**src/rtl/coin_acceptor.sv**
```systemverilog
`default_nettype none
// ============================================================================
// Module      : coin_acceptor
// Description : Two-sensor coin validator. Synchronises the raw 5/- and 10/-
//               sensors, measures the high width of each coin pulse, emits a
//               one-cycle coin code for valid coins, rejects short, mixed or
//               lock-out coins, and flags a jammed sensor.
// Revision    : 1.0 - initial release
// ============================================================================
module coin_acceptor #(
    parameter int MIN_PULSE   = 3,
    parameter int MAX_PULSE   = 20,
    parameter int LOCK_CYCLES = 4
) (
    input  logic       clk,
    input  logic       rst_n,
    input  logic       i_sns5,
    input  logic       i_sns10,
    input  logic       i_vend_busy,
    output logic [1:0] o_coin_code,
    output logic       o_reject,
    output logic       o_jam,
    output logic [7:0] o_coin_cnt
);

    // Width counter must hold MAX_PULSE+1 (its saturation value)
    localparam int c_WID_W = $clog2(MAX_PULSE + 2);
    localparam int c_LCK_W = (LOCK_CYCLES < 1) ? 1 : $clog2(LOCK_CYCLES + 1);

    localparam logic [c_WID_W-1:0] c_MIN  = c_WID_W'(MIN_PULSE);
    localparam logic [c_WID_W-1:0] c_MAX  = c_WID_W'(MAX_PULSE);
    localparam logic [c_WID_W-1:0] c_SAT  = c_WID_W'(MAX_PULSE + 1);
    localparam logic [c_WID_W-1:0] c_ONE  = c_WID_W'(1);
    localparam logic [c_LCK_W-1:0] c_LOCK = c_LCK_W'(LOCK_CYCLES);
    localparam logic [c_LCK_W-1:0] c_LONE = c_LCK_W'(1);

    typedef enum logic [2:0] {
        S_IDLE   = 3'd0,
        S_MEAS5  = 3'd1,
        S_MEAS10 = 3'd2,
        S_EMIT   = 3'd3,
        S_REFUSE = 3'd4,
        S_JAM    = 3'd5,
        S_LOCK   = 3'd6
    } state_t;

    state_t             r_state;
    state_t             w_state_nxt;

    logic               r_s5_meta;
    logic               r_s5;
    logic               r_s10_meta;
    logic               r_s10;
    logic               r_busy_d;
    logic [c_WID_W-1:0] r_width;
    logic [c_WID_W-1:0] w_width_nxt;
    logic [c_LCK_W-1:0] r_lock_cnt;
    logic [c_LCK_W-1:0] w_lock_cnt_nxt;
    logic               r_lock_coin;
    logic               w_lock_coin_nxt;
    logic [1:0]         r_coin_code;
    logic [1:0]         w_code_nxt;
    logic               r_reject;
    logic               w_reject_nxt;
    logic               r_jam;
    logic               w_jam_nxt;
    logic [7:0]         r_coin_cnt;

    logic               w_any;
    logic               w_meas;
    logic               w_other;
    logic               w_busy_fall;

    assign w_any       = r_s5 | r_s10;
    // Sensor being measured and the opposite sensor for the current MEAS state
    assign w_meas      = (r_state == S_MEAS5) ? r_s5  : r_s10;
    assign w_other     = (r_state == S_MEAS5) ? r_s10 : r_s5;
    assign w_busy_fall = r_busy_d & ~i_vend_busy;

    // Two-flop synchronisers for the raw coin sensors, plus vend_busy history
    always_ff @(posedge clk or negedge rst_n) begin
        if (!rst_n) begin
            r_s5_meta  <= 1'b0;
            r_s5       <= 1'b0;
            r_s10_meta <= 1'b0;
            r_s10      <= 1'b0;
            r_busy_d   <= 1'b0;
        end else begin
            r_s5_meta  <= i_sns5;
            r_s5       <= r_s5_meta;
            r_s10_meta <= i_sns10;
            r_s10      <= r_s10_meta;
            r_busy_d   <= i_vend_busy;
        end
    end

    // Lock-out counter: reloads on the vend_busy falling edge, then counts down
    always_comb begin
        w_lock_cnt_nxt = r_lock_cnt;
        if (w_busy_fall) begin
            w_lock_cnt_nxt = c_LOCK;
        end else if (r_lock_cnt != '0) begin
            w_lock_cnt_nxt = r_lock_cnt - c_LONE;
        end
    end

    // Next-state and next-output decode; outputs are registered from here
    always_comb begin
        w_state_nxt     = r_state;
        w_width_nxt     = r_width;
        w_lock_coin_nxt = r_lock_coin;
        w_code_nxt      = 2'b00;
        w_reject_nxt    = 1'b0;

        case (r_state)
            S_IDLE: begin
                if (i_vend_busy || w_busy_fall || (r_lock_cnt != '0)) begin
                    w_state_nxt     = S_LOCK;
                    w_lock_coin_nxt = w_any;
                end else if (r_s5 && r_s10) begin
                    w_state_nxt  = S_REFUSE;
                    w_reject_nxt = 1'b1;
                end else if (r_s5) begin
                    w_state_nxt = S_MEAS5;
                    w_width_nxt = c_ONE;
                end else if (r_s10) begin
                    w_state_nxt = S_MEAS10;
                    w_width_nxt = c_ONE;
                end
            end

            S_MEAS5, S_MEAS10: begin
                if (i_vend_busy) begin
                    // Coin in flight is refused once it has cleared the sensors
                    w_state_nxt     = S_LOCK;
                    w_lock_coin_nxt = 1'b1;
                end else if (w_other) begin
                    w_state_nxt  = S_REFUSE;
                    w_reject_nxt = 1'b1;
                end else if (w_meas) begin
                    if (r_width >= c_MAX) begin
                        w_state_nxt  = S_JAM;
                        w_width_nxt  = c_SAT;
                        w_reject_nxt = 1'b1;
                    end else begin
                        w_width_nxt = r_width + c_ONE;
                    end
                end else if (r_width >= c_MIN) begin
                    w_state_nxt = S_EMIT;
                    w_code_nxt  = (r_state == S_MEAS5) ? 2'b01 : 2'b10;
                end else begin
                    w_state_nxt  = S_REFUSE;
                    w_reject_nxt = 1'b1;
                end
            end

            S_EMIT: begin
                if (i_vend_busy) begin
                    w_state_nxt     = S_LOCK;
                    w_lock_coin_nxt = w_any;
                end else begin
                    w_state_nxt = S_IDLE;
                end
            end

            S_REFUSE: begin
                if (!w_any) begin
                    w_state_nxt = S_IDLE;
                end
            end

            S_JAM: begin
                if (!w_any) begin
                    w_state_nxt = S_IDLE;
                end
            end

            S_LOCK: begin
                if (w_any) begin
                    w_lock_coin_nxt = 1'b1;
                end else if (r_lock_coin) begin
                    w_reject_nxt    = 1'b1;
                    w_lock_coin_nxt = 1'b0;
                end
                if (!i_vend_busy && !w_busy_fall && (r_lock_cnt == '0) && !w_any) begin
                    w_state_nxt = S_IDLE;
                end
            end

            default: begin
                w_state_nxt = S_IDLE;
            end
        endcase

        w_jam_nxt = (w_state_nxt == S_JAM);
    end

    // State, counters and registered outputs
    always_ff @(posedge clk or negedge rst_n) begin
        if (!rst_n) begin
            r_state     <= S_IDLE;
            r_width     <= '0;
            r_lock_cnt  <= '0;
            r_lock_coin <= 1'b0;
            r_coin_code <= 2'b00;
            r_reject    <= 1'b0;
            r_jam       <= 1'b0;
            r_coin_cnt  <= 8'd0;
        end else begin
            r_state     <= w_state_nxt;
            r_width     <= w_width_nxt;
            r_lock_cnt  <= w_lock_cnt_nxt;
            r_lock_coin <= w_lock_coin_nxt;
            r_coin_code <= w_code_nxt;
            r_reject    <= w_reject_nxt;
            r_jam       <= w_jam_nxt;
            if ((w_code_nxt != 2'b00) && (r_coin_cnt != 8'hFF)) begin
                r_coin_cnt <= r_coin_cnt + 8'd1;
            end
        end
    end

    assign o_coin_code = r_coin_code;
    assign o_reject    = r_reject;
    assign o_jam       = r_jam;
    assign o_coin_cnt  = r_coin_cnt;

endmodule
`default_nettype wire

```
**config.mk**
```make
export PLATFORM = ihp-sg13g2
export DESIGN_NAME = coin_acceptor
export DESIGN_NICKNAME = d
export VERILOG_FILES = /design/src/rtl/coin_acceptor.sv
export SDC_FILE = /design/constraint.sdc
export NUM_CORES = 1
export LEC_CHECK = 0
export ABC_AREA = 1
export BUFFER_PORTS_ARGS = -buffer_cell sg13g2_buf_2
export CAP_MARGIN = 10
export CORE_MARGIN = 18
export CORE_UTILIZATION = 35
export DETAILED_ROUTE_END_ITERATION = 16
export GPL_TIMING_DRIVEN = 0
export PLACE_DENSITY_LB_ADDON = 0.05
export SLEW_MARGIN = 10
export SYNTH_ARGS = -nofsm -noshare
export SYNTH_HDL_FRONTEND = slang
export SYNTH_SLANG_ARGS = --single-unit
```
**constraint.sdc**
```tcl
create_clock -name clk -period 1.6 [get_ports clk]
set_input_delay 0 -clock clk [delete_from_list [all_inputs] [get_ports clk]]
set_output_delay 0 -clock clk [all_outputs]
set_load 0.005 [all_outputs]
```
==> metrics.txt, run 1 <==
die width 125 µm; area leader, netlist dfrbpq_1; fin area 3160 µm²; Slew headroom 90.0%; CP cell instances dlygate4sd3_1, buf_2, inv_1, nand4_1, nor2_1, nand3_1, nand2_2, inv_1, nand2_1, nand2_1; DRT antenna net count 0; final critical-path share of the clock period 87.2%; Total Routed Length 4.71 mm; slowest stage delay, CP 0.36 ns; vias in the first global route 1,332; Mapped Nets 196; worst IR drop on VDD 0.00425 V; CTS buffer count 9; area delta synth->final 14.5%; Critical Path RT 1.70 ns; CTS root buf buf_4; Reg2Reg Depth 11; max-fanout violation count 0; WL/cell 20.5 µm; full die area 15,600 µm²; final hold slack 0.129 ns; largest net degree at the start of global routing 9; Critical R2R Launch r_state[1]$_DFF_PN0_; crit path capture type register; mapped cell area 2760 µm²; antenna violations before repair 0; GRT Total Usage 4.60%; worst-skew pair later-pin latency 0.22 ns; htree depth 3; Leakage 293 nW; synthesized flop and latch total 29; CP max FO 8; DP Area 2950 µm²; WL Metal2 2.52 mm; routed length on Metal4 65 µm; Core ar. 7680 µm²; cells after synthesis 191; gpl congestion 0.467; DRT Pass-1 Iters 4; # setup viols final 0; Seq/Total Area, Yosys 51.5%; beginning of the critical path i_vend_busy; Core Util, Final 41.1%; Crit Path Class in2reg; Iter 0 DRT Violations 74; R2R Path End o_coin_cnt[6]$_DFFE_PN0P_; RSZ-0062 raised after global routing false; commonest non-fill, non-tap cells in the layout 49 x nand2_1, 30 x inv_1, 29 x dfrbpq_1, 21 x nand3_1, 17 x buf_2; PortBufs 16; layout cell share with drive strength beyond 1 15.7%; Nets 234; final hold viol count 0; worst path arrival time 1.50 ns; crit start category input pin; pre-CTS setup slack 0.0537 ns; Tot Pwr 2.14 mW; # DRC 0; gr ovfl total 0; vias per cell 5.66; Placed Cells 213; total of max-cap violations 0; Worst Clk Skew 0.00569 ns; synthesized area per cell 14.4 µm²; clk buf depth 2; clk slew on worst S/H paths 0.04 ns; fmax 717 MHz; CTS tree done; fin crit period 1.40 ns; Die Ht 125 µm; std cell rows 23; Post-Route Setup TNS 0 ns; Yosys top cell area share 51.5%; initial core utilization 35.9%; Finished Layout Cells 230; FF-to-FF setup slack 0.21 ns; # diodes 0; Power per Cell Area 676 nW/µm²; detailed placer's ending HPWL 3.58 mm; I/O pin cnt 17; tap cells 0; slowest CP cell dlygate4sd3_1; commonest non-fill, non-tap cell in the layout nand2_1; Synth cell types 18; first-pass GRT wire length 7.84 mm; top cells by area, synth dfrbpq_1 52%, nand2_1 13%, nand3_1 6.9%; CP endpoint r_width[1]$_DFFE_PN0P_; filler cell count 496; outcome complete, no violations; Clock Sinks 29; Yosys Warn Count 1; worst slew pin tran 0.252 ns; worst hold path type in2async; vias 1,302; PnR worst setup slack 0.205 ns; pins over their slew limit 0; Metal3 WL post-DR 2.12 mm
-- registers in the layout, indices dropped and copies added, names as in the netlist --
name and flops:
r_width 5, r_s5 1, o_jam 1, o_coin_cnt 8, o_coin_code 2, o_reject 1
r_busy_d 1, r_s10 1, r_state 3, r_s5_meta 1, r_s10_meta 1, r_lock_coin 1
r_lock_cnt 3
-- worst max-delay path: cells and delay by family --
family / cells / cell delay [ns]
simple gates: 6 / 0.82
buf+inv: 4 / 0.68
-- synth_stat cells --
cell and number:
o21ai_1 14, nand2b_1 1, nor2b_1 2, nand3_1 21, nor3_1 2, inv_2 1, a21oi_1 9, inv_1 27
a21o_1 1, nand2_2 7, dfrbpq_1 29, xnor2_1 5, xor2_1 4, a221oi_1 1, nand2_1 49, nor2_2 2
nor2_1 13, nand4_1 3
-- where the power goes --
| group | internal [mW] | switching [mW] |
|---|---|---|
| combinational | 0.182 | 0.269 |
| sequential | 1.20 | 0.0961 |
| clock | 0.211 | 0.177 |
| total | 1.59 | 0.542 |
-- cell families (layout without fill, tap and decap cells) --
logic type             Yosys count  after routing  synth area share, %
buffers and inverters           28             67                 5.59
flip-flops                      29             29                 51.5
AO/OA/AOI/OAI                   25             25                 8.55
XOR/XNOR                         9              9                 4.74
AND/OR/NAND/NOR                100            100                 29.6
-- cell type report --
cell class	instances	area (µm²)	area share [%]
multi-input combinational	134	1180	37.4
clock inverter	3	16.3	0.517
clock buffer	9	131	4.14
sequential	29	1420	45.0
inverter	28	154	4.88
timing repair buffer	27	254	8.04
-- layer usage --
layer / vias up / GRT usage (%) / share of wire [%]
Metal5: - / 0 / 0
Metal4: 0 / 0 / 1.4
Metal3: 10 / 7.29 / 45
Metal2: 582 / 11.7 / 54
Metal1: 710 / - / -
-- worst min-delay path by stage --
stage / from / end / slack, ns / cells after the start
2_1_floorplan: i_vend_busy / r_busy_d$_DFF_PN0_ / 0.03 / 0
3_3_place_gp: i_sns10 / r_s10_meta$_DFF_PN0_ / 0.09 / 1
3_5_place_dp: i_sns10 / r_s10_meta$_DFF_PN0_ / 0.09 / 1
4_1_cts: rst_n / r_lock_cnt[0]$_DFFE_PN0P_ / 0.15 / 2
5_1_grt: rst_n / r_lock_cnt[0]$_DFFE_PN0P_ / 0.15 / 2
6_report: rst_n / r_lock_cnt[0]$_DFFE_PN0P_ / 0.13 / 2
-- timing repair --
| item | in CTS | in global routing |
|---|---|---|
| setup buffers | 0 | 2 |
| hold endpoints to repair | 3 | 0 |
| setup endpoints to repair | 0 | 8 |
| hold buffers | 3 | 0 |
| resized for setup | 0 | 1 |
No activity file was read; power rests on OpenSTA's default activity.
==> run 2: changes to the inputs <==
Settings changed: CTS_BUF_LIST from default to sg13g2_buf_2.
==> run 2 against run 1 <==
  * Sequential share of layout area increased by 0.71 points
  * Highest routed layer unchanged
  * Largest cell class unchanged
  * Critical path depth is 1 higher
  * Clock skew rose by 0.0099 ns
  * Global-route usage about the same
  * Worst hold slack lost 0.017 ns
  * First-iteration DRC count increased by 4.1%
==> metrics.txt, run 2 (synthesis results as in run 1) <==
outcome complete, no violations (unchanged); full die area 15,600 µm² (unchanged); GR Util Metal4 0% (unchanged); vias 1,321 (was 1,302); fin crit period 1.40 ns (about the same); largest net degree at the start of global routing 9 (unchanged); Reg2Reg Depth 11 (unchanged); die width 125 µm (unchanged); DRT Pass-1 Iters 4 (unchanged); Slew headroom 90.2% (was 90.0%); worst path arrival time 1.52 ns (was 1.50 ns); # DRC 0 (unchanged); final critical-path share of the clock period 87.5% (was 87.2%); htree depth 3 (unchanged); layout cell share with drive strength beyond 1 15.7% (unchanged); crit-path leading delay family simple AND/OR/NAND/NOR gates (unchanged); DRT antenna net count 0 (unchanged); vias per cell 5.74 (was 5.66); Core Util, Final 40.5% (was 41.1%); Worst Clk Skew 0.0156 ns (was 0.00569 ns); worst IR drop on VDD 0.00379 V (was 0.00425 V); slowest CP cell dfrbpq_1 (was dlygate4sd3_1); R2R Path End o_coin_cnt[6]$_DFFE_PN0P_ (unchanged); pins over their slew limit 0 (unchanged); std cell rows 23 (unchanged); gr ovfl total 0 (unchanged); first-pass GRT wire length 7.86 mm (was 7.84 mm); CTS buffer count 9 (unchanged); Die Ht 125 µm (unchanged); crit-path most repeated cell nand2_2; GR peak layer Metal2 (unchanged); Iter 0 DRT Violations 77 (was 74); commonest non-fill, non-tap cells in the layout 49 x nand2_1, 30 x inv_1, 29 x dfrbpq_1, 26 x buf_2, 21 x nand3_1 (was 49 x nand2_1, 30 x inv_1, 29 x dfrbpq_1, 21 x nand3_1, 17 x buf_2); PortBufs 16 (unchanged); pre-CTS setup slack 0.0537 ns (unchanged); # setup viols final 0 (unchanged); Critical R2R Launch r_state[1]$_DFF_PN0_ (unchanged); clk slew on worst S/H paths 0.06 ns (was 0.04 ns); Clock Sinks 29 (unchanged); area delta synth->final 12.8% (was 14.5%); Crit Path Class reg2reg (was in2reg); max reg flops 8 (unchanged); Metal3 Usage GRT 7.34% (was 7.29%); Total Routed Length 4.73 mm (was 4.71 mm); FF-to-FF setup slack 0.20 ns (was 0.21 ns); worst-skew pair later-pin latency 0.24 ns (was 0.22 ns); CTS root buf buf_2 (was buf_4); slowest stage delay, CP 0.25 ns (was 0.36 ns); WL/cell 20.5 µm (about the same); worst slew pin tran 0.244 ns (was 0.252 ns); detailed placer's ending HPWL 3.58 mm (unchanged); total of max-cap violations 0 (unchanged); tap cells 0 (unchanged); Critical Path RT 1.73 ns (was 1.70 ns); Power per Cell Area 653 nW/µm² (was 676 nW/µm²); GRT Total Usage 4.59% (was 4.60%); # diodes 0 (unchanged); RSZ-0062 raised after global routing false (unchanged); DP Area 2950 µm² (unchanged); CP max FO 8 (unchanged); crit path capture type register (unchanged); Tot Pwr 2.03 mW (was 2.14 mW); clk buf depth 2 (unchanged); initial core utilization 35.9% (unchanged); vias in the first global route 1,335 (was 1,332); CTS tree done (unchanged); max-fanout violation count 0 (unchanged); antenna violations before repair 0 (unchanged); Post-Route Setup TNS 0 ns (unchanged); commonest non-fill, non-tap cell in the layout nand2_1 (unchanged); Metal2 Use GR 11.5% (was 11.7%); Leakage 294 nW (was 293 nW); CP cell instances nor2_2, nand2_2, o21ai_1, nand2_2, nor2_2, nand2_2, nand2_2, buf_2, nand2_2, nand2_1, nand2_1 (was dlygate4sd3_1, buf_2, inv_1, nand4_1, nor2_1, nand3_1, nand2_2, inv_1, nand2_1, nand2_1); gpl congestion 0.467 (unchanged); Nets 234 (unchanged); worst hold path type in2async (unchanged); WP buf/inv 1 (was 4); fmax 715 MHz (was 717 MHz); Core ar. 7680 µm² (unchanged); crit start category register (was input pin); PnR worst setup slack 0.201 ns (was 0.205 ns); I/O pin cnt 17 (unchanged); fin area 3110 µm² (was 3160 µm²); final hold viol count 0 (unchanged)
-- run 2: changes by cell type in the layout (fill, tap and decap cells not counted) --
cell / previous run / this run
buf_2: 17 / 26
buf_4: 9 / 0
-- run 2: area by class of cell --
type | instances | area, µm²
multi-input combinational | 134 | 1180
inverter | 28 | 154
fill | 502 | 4570
clock inverter | 3 | 16.3
timing repair buffer | 27 | 254
clock buffer | 9 | 81.6
sequential | 29 | 1420
-- run 2: worst max path at each step --
| stage | startpoint | to | slack [ns] | cells after the start |
|---|---|---|---|---|
| after floorplan | r_state[1]$_DFF_PN0_ | o_coin_cnt[0]$_DFFE_PN0P_ | 0.48 | 10 |
| after global placement | r_state[1]$_DFF_PN0_ | o_coin_cnt[4]$_DFFE_PN0P_ | 0.21 | 10 |
| after detailed placement | r_state[1]$_DFF_PN0_ | o_coin_cnt[6]$_DFFE_PN0P_ | 0.05 | 11 |
| after CTS | r_state[1]$_DFF_PN0_ | o_coin_cnt[6]$_DFFE_PN0P_ | 0.02 | 11 |
| after global routing | r_state[1]$_DFF_PN0_ | o_coin_cnt[6]$_DFFE_PN0P_ | 0.02 | 11 |
| final | r_state[1]$_DFF_PN0_ | o_coin_cnt[6]$_DFFE_PN0P_ | 0.20 | 11 |
-- run 2: repair_timing --
action	4_1_cts	5_1_grt
setup buffers	0	2
hold endpoints to repair	3	0
resized for setup	0	1
setup endpoints to repair	0	8
hold buffers	3	0
-- run 2: report_power, final --
part	switching, mW	internal [mW]
logic	0.270	0.182
clock network	0.171	0.115
registers	0.0954	1.20
total	0.536	1.49
-- run 2: per-layer routing --
metal / share of wire (%) / vias up / wire length [µm]
Metal2: 53 / 600 / 2500
Metal4: 2.0 / 0 / 94
Metal3: 45 / 12 / 2130
Metal5: 0 / - / 0
Metal1: - / 709 / -
-- run 2: stage by stage --
step | hold slack [ns] | std cells
floorplan | 0.0322 | 191
global placement | 0.0914 | 207
detailed placement | 0.0915 | 213
CTS | 0.132 | 228
global route | 0.123 | 230
finish | 0.112 | 230
==> run 3: changes to the inputs <==
Settings changed: RECOVER_POWER from default to 50.
==> run 3 against run 2 <==
  * Maximum frequency is 0.10% higher
  * Critical path depth stayed put
  * Die area stayed put
  * Sequential power hardly changed
  * Setup slack better by 0.0014 ns
  * Final cell count stayed put
  * Clock power hardly changed
  * Utilization is 0.21 points lower
  * First-iteration DRC count is 16% higher
  * Highest routed layer unchanged
  * Routed wire length hardly changed
  * Register-to-register slack hardly changed
  * Clock-buffer cell count stayed put
==> metrics.txt, run 3 (synthesis results as in run 1) <==
RSZ-0062 raised after global routing false (unchanged); Crit Path Class reg2reg (unchanged); R2R Path End o_coin_cnt[6]$_DFFE_PN0P_ (unchanged); CP cell instances nor2_2, nand2_2, o21ai_1, nand2_2, nor2_2, nand2_2, nand2_2, buf_2, nand2_2, nand2_1, nand2_1 (unchanged); initial core utilization 35.9% (unchanged); Core ar. 7680 µm² (unchanged); worst-skew pair later-pin latency 0.24 ns (about the same); first-pass GRT wire length 7.86 mm (unchanged); DRT Pass-1 Iters 4 (unchanged); std cell rows 23 (unchanged); crit start category register (unchanged); pins over their slew limit 0 (unchanged); Iter 0 DRT Violations 89 (was 77); commonest non-fill, non-tap cell in the layout nand2_1 (unchanged); fin crit period 1.40 ns (about the same); tap cells 0 (unchanged); WP buf/inv 1 (unchanged); routed length on Metal4 94 µm (unchanged); CP endpoint o_coin_cnt[6]$_DFFE_PN0P_ (unchanged); Die Ht 125 µm (unchanged); vias per cell 5.74 (unchanged); GRT Total Usage 4.59% (unchanged); slowest stage delay, CP 0.25 ns (about the same); area delta synth->final 12.2% (was 12.8%); max-fanout violation count 0 (unchanged); full die area 15,600 µm² (unchanged); fmax 715 MHz (about the same); total of max-cap violations 0 (unchanged); Core Util, Final 40.3% (was 40.5%); Total Routed Length 4.73 mm (about the same); # DRC 0 (unchanged); # setup viols final 0 (unchanged); Critical R2R Launch r_state[1]$_DFF_PN0_ (unchanged); vias in the first global route 1,335 (unchanged); CP max FO 8 (unchanged); antenna violations before repair 0 (unchanged); gpl congestion 0.467 (unchanged); htree depth 3 (unchanged); outcome complete, no violations (unchanged); crit-path leading delay family simple AND/OR/NAND/NOR gates (unchanged); clk slew on worst S/H paths 0.06 ns (about the same); detailed placer's ending HPWL 3.58 mm (unchanged); worst hold path type in2async (unchanged); number of cells on the critical path 11 (unchanged); beginning of the critical path r_state[1]$_DFF_PN0_ (unchanged); CTS root buf buf_2 (unchanged); Reg2Reg Depth 11 (unchanged); Slew headroom 90.3% (was 90.2%); Top Layer Used Metal4 (unchanged); layout cell share with drive strength beyond 1 11.7% (was 15.7%); Critical Path RT 1.73 ns (about the same); worst IR drop on VDD 0.00379 V (about the same); WL Metal2 2.51 mm (was 2.50 mm); worst slew pin tran 0.243 ns (was 0.244 ns); Post-Route Setup TNS 0 ns (unchanged); worst path arrival time 1.52 ns (about the same); gr ovfl total 0 (unchanged); slowest CP cell dfrbpq_1 (unchanged); max reg flops 8 (unchanged); Worst Clk Skew 0.0156 ns (about the same); clk buf depth 2 (unchanged); crit path capture type register (unchanged); # diodes 0 (unchanged); CTS tree done (unchanged); DRT antenna net count 0 (unchanged); Metal3 WL post-DR 2.12 mm (was 2.13 mm); commonest non-fill, non-tap cells in the layout 49 x nand2_1, 30 x inv_1, 29 x dfrbpq_1, 21 x nand3_1, 17 x buf_2 (was 49 x nand2_1, 30 x inv_1, 29 x dfrbpq_1, 26 x buf_2, 21 x nand3_1); Leakage 294 nW (about the same); vias 1,321 (unchanged); crit-path most repeated cell nand2_2 (unchanged); PortBufs 16 (unchanged); Nets 234 (unchanged); FF-to-FF setup slack 0.20 ns (about the same); largest net degree at the start of global routing 9 (unchanged); CTS buffer count 9 (unchanged); final hold viol count 0 (unchanged); final critical-path share of the clock period 87.4% (was 87.5%); Clock Sinks 29 (unchanged); die width 125 µm (unchanged); WL/cell 20.5 µm (about the same); Power per Cell Area 655 nW/µm² (was 653 nW/µm²); I/O pin cnt 17 (unchanged)
==> run 3: cell type report <==
type                    instances  area, µm²
clock buffers                   9       81.6
flip-flops and latches         29       1420
clock inverters                 3       16.3
fillers                       505       4580
repair buffers                 27        238
inverters                      28        154
multi-input cells             134       1180
==> run 3: metrics by stage <==
stage	area (µm²)	hold WS, ns	power, mW	setup WS, ns	cells
2_1_floorplan	2760	0.0322	1.60	0.480	191
3_3_place_gp	2900	0.0914	1.73	0.206	207
4_1_cts	3090	0.132	2.03	0.0217	228
3_5_place_dp	2950	0.0915	1.74	0.0537	213
5_1_grt	3090	0.123	2.15	0.0243	230
6_report	3090	0.112	2.03	0.202	230
==> run 3: per-layer routing <==
metal,vias up,track usage [%]
Metal1,709,-
Metal2,600,11.5
Metal3,12,7.34
Metal4,0,0
Metal5,-,0
==> run 3: power breakdown <==
group          switching [mW]  internal (mW)
clock network           0.171          0.115
registers              0.0950           1.20
logic                   0.270          0.180
==> run 3: worst register-to-register path, delay by kind of cell, from the launching register on <==
family          cells  stage delay (ns)
compound gates      1             0.11
buf+inv             1             0.13
flops               1             0.25
simple gates        9             0.80
==> run 3: worst min path at each step <==
| stage | start | to | slack (ns) | cells after the start |
|---|---|---|---|---|
| detailed placement | i_sns10 | r_s10_meta$_DFF_PN0_ | 0.09 | 1 |
| floorplan | i_vend_busy | r_busy_d$_DFF_PN0_ | 0.03 | 0 |
| global route | rst_n | r_lock_cnt[0]$_DFFE_PN0P_ | 0.12 | 2 |
| finish | rst_n | r_lock_cnt[0]$_DFFE_PN0P_ | 0.11 | 2 |
| CTS | rst_n | r_lock_cnt[0]$_DFFE_PN0P_ | 0.13 | 2 |
| global placement | i_sns10 | r_s10_meta$_DFF_PN0_ | 0.09 | 1 |
==> run 3: what timing repair did <==
item | in CTS | in global routing
endpoints found under the setup margin | 0 | 8
hold buffers | 3 | 0
gates resized for setup | 0 | 1
setup buffers | 0 | 2
hold endpoints to repair | 3 | 0
